$ cat src/rtl/alu_bitserial_seq_pkg.sv
// alu_pkg: opcodes, sequencer state encoding and the carry majority helper
// shared by the bit-serial ALU files.
`default_nettype none

package alu_pkg;

    localparam logic [1:0] OP_AND = 2'b00;
    localparam logic [1:0] OP_OR  = 2'b01;
    localparam logic [1:0] OP_XOR = 2'b10;
    localparam logic [1:0] OP_ADD = 2'b11;

    typedef enum logic [1:0] {
        ST_IDLE = 2'd0,
        ST_RUN  = 2'd1,
        ST_DONE = 2'd2
    } state_t;

    function automatic logic maj3(input logic x, input logic y, input logic z);
        return (x & y) | (x & z) | (y & z);
    endfunction

endpackage

`default_nettype wire

$ cat src/rtl/alu_bitserial_seq_if.sv
// alu_bitserial_seq_if: start/busy/done request bus of the bit-serial ALU.
// Optional macro ALU_SUB_EN adds the sub request bit.
`default_nettype none

interface alu_bitserial_seq_if #(
    parameter int WIDTH = 8
) ();
    logic             start;
    logic [1:0]       op;
    logic [WIDTH-1:0] a;
    logic [WIDTH-1:0] b;
`ifdef ALU_SUB_EN
    logic             sub;
`endif
    logic             busy;
    logic             done;
    logic [WIDTH-1:0] result;
    logic             carry_out;
    logic             zero;

`ifdef ALU_SUB_EN
    modport master (output start, op, a, b, sub,
                    input  busy, done, result, carry_out, zero);
    modport slave  (input  start, op, a, b, sub,
                    output busy, done, result, carry_out, zero);
`else
    modport master (output start, op, a, b,
                    input  busy, done, result, carry_out, zero);
    modport slave  (input  start, op, a, b,
                    output busy, done, result, carry_out, zero);
`endif
endinterface

`default_nettype wire

$ cat src/rtl/alu_bitserial_seq_bit_slice.sv
// alu_bit_slice: one-bit ALU cell, forms AND/OR/XOR/SUM and selects by op.
`default_nettype none

module alu_bit_slice
    import alu_pkg::*;
(
    input  wire logic       a_bit,
    input  wire logic       b_bit,
    input  wire logic       cin,
    input  wire logic [1:0] op,
    output logic            y,
    output logic            cout
);

    always_comb begin
        y = 1'b0;
        case (op)
            OP_AND:  y = a_bit & b_bit;
            OP_OR:   y = a_bit | b_bit;
            OP_XOR:  y = a_bit ^ b_bit;
            default: y = a_bit ^ b_bit ^ cin;
        endcase
        // Logic ops never propagate a carry, so the chain stays at zero.
        cout = (op == OP_ADD) ? maj3(a_bit, b_bit, cin) : 1'b0;
    end

endmodule

`default_nettype wire

$ cat src/rtl/alu_bitserial_seq.sv
// alu_bitserial_seq: LSB-first bit-serial ALU sequencer (IDLE/RUN/DONE).
// Optional macro ALU_SUB_EN enables a-b via inverted b and carry-in of 1.
`default_nettype none

module alu_bitserial_seq
    import alu_pkg::*;
#(
    parameter int WIDTH = 8
) (
    input  wire logic          clk,
    input  wire logic          rst_n,
    alu_bitserial_seq_if.slave bus
);

    localparam int              CNT_W = (WIDTH > 1) ? $clog2(WIDTH) : 1;
    localparam logic [CNT_W-1:0] LAST = CNT_W'(WIDTH - 1);

    state_t           state;
    logic [WIDTH-1:0] a_sh, b_sh, shadow, result_r;
    logic [1:0]       op_r;
    logic             carry, busy_r, done_r, carry_out_r, zero_r;
    logic [CNT_W-1:0] cnt;
    logic             b_bit, sel_bit, cout;
    logic [WIDTH-1:0] shadow_nxt;

`ifdef ALU_SUB_EN
    logic sub_r;
    assign b_bit = b_sh[0] ^ (sub_r & (op_r == OP_ADD));
`else
    assign b_bit = b_sh[0];
`endif

    alu_bit_slice u_slice (
        .a_bit (a_sh[0]),
        .b_bit (b_bit),
        .cin   (carry),
        .op    (op_r),
        .y     (sel_bit),
        .cout  (cout)
    );

    assign shadow_nxt = {sel_bit, {(WIDTH-1){1'b0}}} | (shadow >> 1);

    always_ff @(posedge clk or negedge rst_n) begin
        if (!rst_n) begin
            state       <= ST_IDLE;
            a_sh        <= '0;
            b_sh        <= '0;
            shadow      <= '0;
            op_r        <= OP_AND;
            carry       <= 1'b0;
            cnt         <= '0;
            busy_r      <= 1'b0;
            done_r      <= 1'b0;
            result_r    <= '0;
            carry_out_r <= 1'b0;
            zero_r      <= 1'b1;
`ifdef ALU_SUB_EN
            sub_r       <= 1'b0;
`endif
        end else begin
            done_r <= 1'b0;
            case (state)
                ST_IDLE, ST_DONE: begin
                    if (bus.start) begin
                        a_sh   <= bus.a;
                        b_sh   <= bus.b;
                        op_r   <= bus.op;
                        shadow <= '0;
                        cnt    <= '0;
                        busy_r <= 1'b1;
                        state  <= ST_RUN;
`ifdef ALU_SUB_EN
                        sub_r  <= bus.sub;
                        carry  <= bus.sub & (bus.op == OP_ADD);
`else
                        carry  <= 1'b0;
`endif
                    end else if (state == ST_DONE) begin
                        state <= ST_IDLE;
                    end
                end
                ST_RUN: begin
                    a_sh   <= a_sh >> 1;
                    b_sh   <= b_sh >> 1;
                    shadow <= shadow_nxt;
                    carry  <= cout;
                    if (cnt == LAST) begin
                        state       <= ST_DONE;
                        busy_r      <= 1'b0;
                        done_r      <= 1'b1;
                        result_r    <= shadow_nxt;
                        carry_out_r <= cout;
                        zero_r      <= (shadow_nxt == '0);
                    end else begin
                        cnt <= cnt + CNT_W'(1);
                    end
                end
                default: state <= ST_IDLE;
            endcase
        end
    end

    assign bus.busy      = busy_r;
    assign bus.done      = done_r;
    assign bus.result    = result_r;
    assign bus.carry_out = carry_out_r;
    assign bus.zero      = zero_r;

endmodule

`default_nettype wire

$ cat src/flat_wrapper.sv
// flat-port wrapper written by rule: the top's interface ports become plain ports
module alu_bitserial_seq_flat import alu_pkg::*;
#(
    parameter int WIDTH = 8
)
  (clk, rst_n, bus_start, bus_op, bus_a, bus_b, bus_busy, bus_done, bus_result, bus_carry_out, bus_zero);
  alu_bitserial_seq_if #(.WIDTH(WIDTH)) bus_i ();
  input  wire logic clk;
  input  wire logic rst_n;
  input wire logic [$bits(bus_i.start)-1:0] bus_start;
  input wire logic [$bits(bus_i.op)-1:0] bus_op;
  input wire logic [$bits(bus_i.a)-1:0] bus_a;
  input wire logic [$bits(bus_i.b)-1:0] bus_b;
  output wire logic [$bits(bus_i.busy)-1:0] bus_busy;
  output wire logic [$bits(bus_i.done)-1:0] bus_done;
  output wire logic [$bits(bus_i.result)-1:0] bus_result;
  output wire logic [$bits(bus_i.carry_out)-1:0] bus_carry_out;
  output wire logic [$bits(bus_i.zero)-1:0] bus_zero;
  assign bus_i.start = bus_start;
  assign bus_i.op = bus_op;
  assign bus_i.a = bus_a;
  assign bus_i.b = bus_b;
  assign bus_busy = bus_i.busy;
  assign bus_done = bus_i.done;
  assign bus_result = bus_i.result;
  assign bus_carry_out = bus_i.carry_out;
  assign bus_zero = bus_i.zero;
  alu_bitserial_seq #(.WIDTH(WIDTH)) u_core (.clk(clk), .rst_n(rst_n), .bus(bus_i));
endmodule
$ cat config.mk
export PLATFORM = ihp-sg13g2
export DESIGN_NAME = alu_bitserial_seq_flat
export DESIGN_NICKNAME = d
export VERILOG_FILES = /design/src/rtl/alu_bitserial_seq_pkg.sv /design/src/rtl/alu_bitserial_seq_if.sv /design/src/rtl/alu_bitserial_seq_bit_slice.sv /design/src/rtl/alu_bitserial_seq.sv /design/src/flat_wrapper.sv
export SDC_FILE = /design/constraint.sdc
export NUM_CORES = 1
export LEC_CHECK = 0
export ABC_AREA = 1
export ABC_CLOCK_PERIOD_IN_PS = 900
export BUFFER_PORTS_ARGS = -buffer_cell sg13g2_buf_2
export CORE_MARGIN = 20
export CORE_UTILIZATION = 52
export CTS_BUF_LIST = sg13g2_buf_4
export DETAILED_ROUTE_END_ITERATION = 6
export MAX_ROUTING_LAYER = Metal4
export PLACE_DENSITY = 0.9
export SLEW_MARGIN = 0
export SYNTH_ARGS = -nofsm -noshare
export SYNTH_HDL_FRONTEND = slang
export SYNTH_HIERARCHICAL = 1
export SYNTH_SLANG_ARGS = --single-unit
$ cat constraint.sdc
create_clock -name clk -period 0.9 [get_ports clk]
set_input_delay 0.135 -clock clk [delete_from_list [all_inputs] [get_ports clk]]
set_output_delay 0.135 -clock clk [all_outputs]
set_load 0.01 [all_outputs]
==> run metrics, run 1 <==
crit path kind=flip-flop to flip-flop; hold path cells=3; Hold WS=0.09412 ns; failing checks=negative setup slack; CP Capture Type=flip-flop; total congestion overflow=0; count of cell types in the netlist=21; final number of hold-violating endpoints=0; largest net degree at the start of global routing=9; cell count of the worst reg-to-reg path=10; chip width=124.4 um; final setup margin=-0.06608 ns; drt total wl=between 6000 and 7000 um; Layout Nets=318; Most Frequent Cell on Critical Path=nand2_1; Die H=124.4 um; clock sink count=43; largest family of logic cells by synthesized area=simple AND/OR/NAND/NOR gates; Synth Warn #=5; # hold bufs at CTS=0; total CTS buffers=9; vias=1,660; antenna-violating nets left=0; Iteration-0 DRC Markers=just under 90; WL/cell=21.65 um; CP startpoint kind=flip-flop; worst hold start=bus_b[7]; peak supply drop=~18 mV; CP required=1.01 ns; # port buffers=32; #FFs+latches synth=43; hpwl dp=4756 um; CP arrival=roughly 1.1 ns; Max Clk Rate=1035 MHz; Metal4 WL=about 260 um; Slowest-stage cell, CP=dfrbpq_2; routability cong.=0.5738; period utilization=107.3%; Synth Instances=approximately 220; area of the multi-input gates=1310 um2; WL Metal2=3958 um; Core Rows=21; Die ar.=15,470 um2; ANT cells=0; Root Driver=buf_4; Reg area=2116 um2; # DRC=0; sequential fraction of the synthesis area=56.91%; crit-path max FO=5; Compound-Gate Fraction of Synth Area=5.930%; Fin Clk Skew=0.003869 ns; Max Buffers Root-to-Sink=2; Avg Inst Size Synth=16.52 um2; commonest non-fill, non-tap cell in the layout=buf_2; CP max stage delay=0.21 ns; cell taking the most area after synthesis=dfrbpq_1; DR WL Metal3=2276 um; simple-gate share of the synthesized area=27.84%; Clk Latency, worst-skew pair=0.22 ns; slew margin rel.=91.03%; xor and xnor area share after synthesis=0%; core outline area=6668 um2; I/O Pins=33; Pwr per Cell Area=1646 nW/um2; TAP cells=0; fill count=316; Non-Filler Instances=300; max-fanout violation count=0; Initial Utilization=55.51%; Yosys top cell area share=56.91%; Final min period=0.9661 ns; Inst Count DP=between 200 and 300; initial antenna violation count=0; Detailed Routing Iterations Pass 1=4; global-route wire length before repair=about 10,000 um; vias in the first global route=1,682; slew at the pin closest to its max-slew limit=0.2249 ns; vias per inst=5.533; share of layout cells above drive strength 1=30.00%; largest cells by area after synthesis=dfrbpq_1 57%, nand2_1 6.7%, o21ai_1 5.4%, nor2_1 5.3%, inv_1 4.1%; CTS tree=done; multiplexer share of the synthesized area=0.9804%; H-tree depth=3; outcome=finished with violations; worst-path cell chain=nand2_2 > nand2_1 > nand2_1 > nand3_1 > nand2_1 > nand2b_1 > nor2_2 > nand2_1 > nand2_1 > nand2_1; final setup vio count=2; Hold Crit Endpoint=u_core/b_sh[7]$_DFFE_PN0P_; P&R area growth vs syn=18.58%; Setup Total Neg Slack=-0.1111 ns; crit-path leading delay family=simple AND/OR/NAND/NOR gates; Max Cap Viol=0; RR Endpoint=u_core/bus.zero$_DFFE_PN1P_; Net Count, Synth=between 200 and 250; overall power=7.226 mW; Crit path buffers/inverters=0; RSZ-0062 raised after global routing=yes; Reg2Reg Setup Slack=-0.07 ns; commonest cells after routing, fill and taps aside=41 x buf_2, 38 x dfrbpq_1, 33 x inv_1; synthesized cell area=3701 um2; Worst Hold Class=input pin to flip-flop; Leak=around 170 nW; Worst-path clk slew=0.05 ns; pins over their slew limit=0; worst r2r src=u_core/a_sh[0]$_DFFE_PN0P_; GRT Total Usage=8.135%
-- routing by layer --
metal / vias up / track usage [%] / part of all wire, %
Metal2: 720 / 17.30 / 61
Metal3: 49 / 7.357 / 35
Metal4: 0 / 0 / 4.0
Metal1: 891 / - / -
Metal5: - / - / 0
-- worst max path at each step --
| stage | depth (start not counted) | from | endpoint | slack [ns] |
|---|---|---|---|---|
| final | 10 | u_core/a_sh[0]$_DFFE_PN0P_ | u_core/bus.zero$_DFFE_PN1P_ | -0.07 |
| after global routing | 11 | u_core/b_sh[0]$_DFFE_PN0P_ | u_core/bus.zero$_DFFE_PN1P_ | -0.13 |
| after CTS | 10 | u_core/b_sh[0]$_DFFE_PN0P_ | u_core/bus.zero$_DFFE_PN1P_ | -0.02 |
| after detailed placement | 10 | u_core/a_sh[0]$_DFFE_PN0P_ | u_core/bus.zero$_DFFE_PN1P_ | -0.03 |
| after global placement | 10 | u_core/a_sh[0]$_DFFE_PN0P_ | u_core/bus.zero$_DFFE_PN1P_ | 0.04 |
| after floorplan | 10 | u_core/a_sh[0]$_DFFE_PN0P_ | u_core/bus.zero$_DFFE_PN1P_ | 0.04 |
-- power by group --
part / switching, mW / total (mW) / internal [mW]
clock: 0.419 / 0.803 / 0.384
combinational: 1.32 / 2.31 / 0.990
sequential: 0.320 / 4.11 / 3.79
total: 2.06 / 7.23 / 5.16
-- worst register-to-register path, delay by kind of cell, from the launching register on --
family           cells  stage delay, ns
flip-flops           1            0.21
AND/OR/NAND/NOR     10            0.65
-- cell usage after synthesis --
cell type and count:
dfrbpq_1 43, a21oi_1 1, nor2_2 2, o21ai_1 22, mux2_1 2, nor2_1 27
buf_2 2, nor2b_1 1, nand3_1 10, nor3_2 8, a22oi_1 1, nand2b_1 4
nand2_1 34, nand2_2 13, inv_2 3, buf_8 4, buf_4 1, inv_1 28
nand3b_1 1, nor3_1 16, buf_1 1
-- cell families after synthesis --
logic type | Yosys count
flops | 43
compound gates | 24
simple gates | 116
buf+inv | 39
mux | 2
-- repair_timing --
item | CTS | global route
pin swaps | 3 | 6
setup buffers | 7 | 4
setup endpoints to repair | 3 | 34
gates resized for setup | 4 | 13
-- per-stage QoR --
| stage | utilization [%] | area, um2 | worst slack (ns) |
|---|---|---|---|
| after floorplan | - | 3701 | 0.04475 |
| after global placement | 61.69 | 4113 | 0.03677 |
| after detailed placement | 61.69 | 4113 | -0.02710 |
| after CTS | 64.98 | 4333 | -0.01592 |
| after global routing | 65.82 | 4389 | -0.1279 |
| final | 65.82 | 4389 | -0.06608 |
-- state kept, by name (all words and copies together) (netlist names) --
| signal | cells |
|---|---|
| u_core/a_sh | 8 |
| u_core/b_sh | 8 |
| u_core/bus.busy | 1 |
| u_core/bus.carry_out | 1 |
| u_core/bus.done | 1 |
| u_core/bus.result | 8 |
| u_core/bus.zero | 1 |
| u_core/carry | 1 |
| u_core/cnt | 3 |
| u_core/op_r | 2 |
| u_core/shadow | 7 |
| u_core/state | 2 |
-- cell type report --
class | count | share of cell area (%)
clock buffer | 9 | 2.976
timing repair buffer | 70 | 14.39
inverter | 31 | 3.969
sequential | 43 | 48.20
multi-input combinational | 142 | 29.85
clock inverter | 5 | 0.6201
Power figures use the tool's default switching activity.
==> run 2, diff against run 1 <==
--- a/config.mk
+++ b/config.mk
@@ -5,7 +5,7 @@
 export SDC_FILE = /design/constraint.sdc
 export NUM_CORES = 1
 export LEC_CHECK = 0
-export ABC_AREA = 1
+export ABC_AREA = 0
 export ABC_CLOCK_PERIOD_IN_PS = 900
 export BUFFER_PORTS_ARGS = -buffer_cell sg13g2_buf_2
 export CORE_MARGIN = 20
@@ -19,3 +19,4 @@
 export SYNTH_HDL_FRONTEND = slang
 export SYNTH_HIERARCHICAL = 1
 export SYNTH_SLANG_ARGS = --single-unit
+export TNS_END_PERCENT = 20
==> run 2 against run 1 <==
Compared with the run above: the run still ends with negative setup slack unresolved; core utilization is 0.31 points higher; synthesized cell count decreased by 29%; cell area decreased by 1.8%; maximum frequency shrank 1.8%; wire length increased by 0.28%; worst hold slack worse by 0.018 ns; clock skew increased by 0.0026 ns; synthesized area is 4.5% lower; power shrank 0.96%; via count fell by 12%; global-route usage is 0.44 points higher; critical path type unchanged; critical endpoint unchanged; highest routed layer unchanged.
==> run metrics, run 2 <==
slew at the pin closest to its max-slew limit=0.1616 ns (was 0.2249 ns); routability cong.=0.5988 (was 0.5738); peak supply drop=8.776 mV (was 18.07 mV); Non-Filler Instances=236 (was 300); period utilization=109.3% (was 107.3%); grt Metal2 use=18.85% (was 17.30%); total CTS buffers=9 (unchanged); clock sink count=43 (unchanged); Fin Clk Skew=0.006511 ns (was 0.003869 ns); most used routing layer=Metal2 (unchanged); Initial Utilization=54.27% (was 55.51%); Worst-path clk slew=0.05 ns (about the same); #FFs+latches synth=43 (unchanged); Synth Warn #=5 (unchanged); CP Capture Type=flip-flop (unchanged); final setup vio count=4 (was 2); Hold WS=0.07570 ns (was 0.09412 ns); Max Buffers Root-to-Sink=2 (unchanged); WL/cell=27.60 um (was 21.65 um); crit path kind=flip-flop to flip-flop (unchanged); final setup margin=-0.08407 ns (was -0.06608 ns); Leak=174.7 nW (was 171.3 nW); vias per inst=6.178 (was 5.533); Max Clk Rate=1016 MHz (was 1035 MHz); Slowest-stage cell, CP=dfrbpq_2 (unchanged); global-route wire length before repair=10,190 um (was 10,160 um); crit-path leading delay family=flip-flops (was simple AND/OR/NAND/NOR gates); placed cell area=4050 um2 (was 4113 um2); final number of hold-violating endpoints=0 (unchanged); slew margin rel.=93.55% (was 91.03%); Layout Nets=254 (was 318); most common library cells after synthesis=43 x dfrbpq_1, 38 x mux2_1, 16 x o21ai_1, 13 x nand2_1, 10 x inv_1 (was 43 x dfrbpq_1, 34 x nand2_1, 28 x inv_1, 27 x nor2_1, 22 x o21ai_1); Yosys top cell area share=59.57% (was 56.91%); Metal4 usage=0% (unchanged); CP required=1.02 ns (was 1.01 ns); ANT cells=0 (unchanged); Iteration-0 DRC Markers=97 (was 89); core outline area=6516 um2 (was 6668 um2); Crit path buffers/inverters=1 (was 0); CP startpoint kind=flip-flop (unchanged); synthesized cell area=3536 um2 (was 3701 um2); Final min period=0.9841 ns (was 0.9661 ns); TAP cells=0 (unchanged); GRT Total Usage=8.580% (was 8.135%); failing checks=negative setup slack (unchanged); Net Count, Synth=179 (was 245); Avg Inst Size Synth=22.38 um2 (was 16.52 um2); cell taking the most area after synthesis=dfrbpq_1 (unchanged); drt total wl=6513 um (was 6495 um); P&R area growth vs syn=21.86% (was 18.58%); pins over their slew limit=0 (unchanged); RSZ-0062 raised after global routing=yes (unchanged); Die ar.=15,000 um2 (was 15,470 um2); vias in the first global route=1,486 (was 1,682); # DRC=0 (unchanged); Die H=122.5 um (was 124.4 um); Max Cap Viol=0 (unchanged); Root Driver=buf_4 (unchanged); commonest non-fill, non-tap cell in the layout=buf_2 (unchanged); Metal4 WL=155 um (was 260 um); # port buffers=32 (unchanged); Pwr per Cell Area=1661 nW/um2 (was 1646 nW/um2); share of layout cells above drive strength 1=30.93% (was 30.00%); CP arrival=1.10 ns (was 1.07 ns); WL Metal2=4100 um (was 3958 um); CTS tree=done (unchanged); # hold bufs at CTS=0 (unchanged); outcome=finished with violations (unchanged); largest net degree at the start of global routing=9 (unchanged); max-fanout violation count=0 (unchanged); count leader, synth=dfrbpq_1 (unchanged); DR WL Metal3=2257 um (was 2276 um); crit-path max FO=8 (was 5); total congestion overflow=0 (unchanged); H-tree depth=3 (unchanged); CP max stage delay=0.24 ns (was 0.21 ns); sequential fraction of the synthesis area=59.57% (was 56.91%); Detailed Routing Iterations Pass 1=4 (unchanged); worst-path cell chain=xnor2_1 > nand3_1 > a221oi_1 > buf_2 > nor4_2 > nand2_1 > mux2_1 (was nand2_2 > nand2_1 > nand2_1 > nand3_1 > nand2_1 > nand2b_1 > nor2_2 > nand2_1 > nand2_1 > nand2_1); vias=1,458 (was 1,660); top_reg_cell synth=dfrbpq_1 (unchanged); Inst Count DP=216 (was 276); hpwl dp=4558 um (was 4756 um); largest cells by area after synthesis=dfrbpq_1 60%, mux2_1 19%, o21ai_1 4.1%, nand2_1 2.7%, nand3_1 1.8% (was dfrbpq_1 57%, nand2_1 6.7%, o21ai_1 5.4%, nor2_1 5.3%, inv_1 4.1%); final instance area=4309 um2 (was 4389 um2); count of cell types in the netlist=26 (was 21); commonest cells after routing, fill and taps aside=41 x buf_2, 38 x mux2_1, 37 x dfrbpq_1 (was 41 x buf_2, 38 x dfrbpq_1, 33 x inv_1); Metal3 Track Usage GR=7.318% (was 7.357%); Synth Instances=158 (was 224); Worst Hold Class=input pin to flip-flop (unchanged); Clk Latency, worst-skew pair=0.24 ns (was 0.22 ns); Core Rows=21 (unchanged); chip width=122.5 um (was 124.4 um); I/O Pins=33 (unchanged); initial antenna violation count=0 (unchanged); antenna-violating nets left=0 (unchanged)
-- run 2: cell types whose count changed in the layout (fill, tap and decap cells not counted), moves of 6 or more --
cell	change
o21ai_1	-6
nand2_1	-17
nor2_1	-25
nand2_2	-17
nor3_2	-7
nor3_1	-16
inv_1	-18
mux2_1	+36
-- run 2: routing by layer --
metal   vias up  share of wire (%)
Metal4        0                2.4
Metal2      668                 63
Metal3       53                 35
Metal1      737                  -
Metal5        -                  0
-- run 2: timing repair --
item | in CTS | in global routing
gates resized for setup | 10 | 4
pin swaps | 3 | 1
setup buffers | 2 | 4
endpoints found under the setup margin | 5 | 21
-- run 2: worst min-delay path, stage by stage --
cell and delay (ns):
buf_2 0.06, inv_1 0.03, o21ai_1 0.05
-- run 2: area by class of cell --
class                   instances  area [um2]
fillers                       272        2206
flip-flops and latches         43        2117
multi-input cells              97        1286
repair buffers                 72       693.1
clock buffers                   9       130.6
inverters                      10       54.43
clock inverters                 5       27.22
-- run 2: through the flow --
stage | utilization (%) | setup WS (ns) | total power [mW] | setup TNS (ns)
floorplan | - | 0.02751 | 5.478 | 0
global placement | 62.16 | -0.007691 | 6.029 | -0.007691
detailed placement | 62.16 | -0.1030 | 6.145 | -0.1760
CTS | 65.50 | -0.06511 | 7.079 | -0.08478
global route | 66.14 | -0.1233 | 7.481 | -0.3095
finish | 66.14 | -0.08407 | 7.156 | -0.1505
-- run 2: logic make-up after synthesis --
logic type | Yosys count | synth area share (%)
flip-flops | 43 | 59.57
multiplexers | 40 | 20.63
AND/OR/NAND/NOR | 33 | 8.261
AO/OA/AOI/OAI | 22 | 5.848
buffers and inverters | 18 | 4.874
XOR/XNOR | 2 | 0.8209
-- run 2: final timing paths --
| kind | start | to | cells after the start | slack [ns] |
|---|---|---|---|---|
| hold / removal | bus_b[7] | u_core/b_sh[7]$_DFFE_PN0P_ | 3 | 0.08 |
| setup / recovery | u_core/a_sh[0]$_DFFE_PN0P_ | u_core/bus.zero$_DFFE_PN1P_ | 7 | -0.08 |
| hold reg to reg | u_core/b_sh[7]$_DFFE_PN0P_ | u_core/b_sh[7]$_DFFE_PN0P_ | 2 | 0.30 |
| max in group asynchronous | rst_n | u_core/carry$_DFFE_PN0P_ | 3 | 0.46 |
| setup reg to reg | u_core/a_sh[0]$_DFFE_PN0P_ | u_core/bus.zero$_DFFE_PN1P_ | 7 | -0.08 |
| min in group asynchronous | rst_n | u_core/bus.result[3]$_DFFE_PN0P_ | 1 | 0.16 |
-- run 2: where the power goes --
part | internal [mW] | switching (mW)
logic | 1.27 | 0.988
clock network | 0.384 | 0.453
registers | 3.72 | 0.344
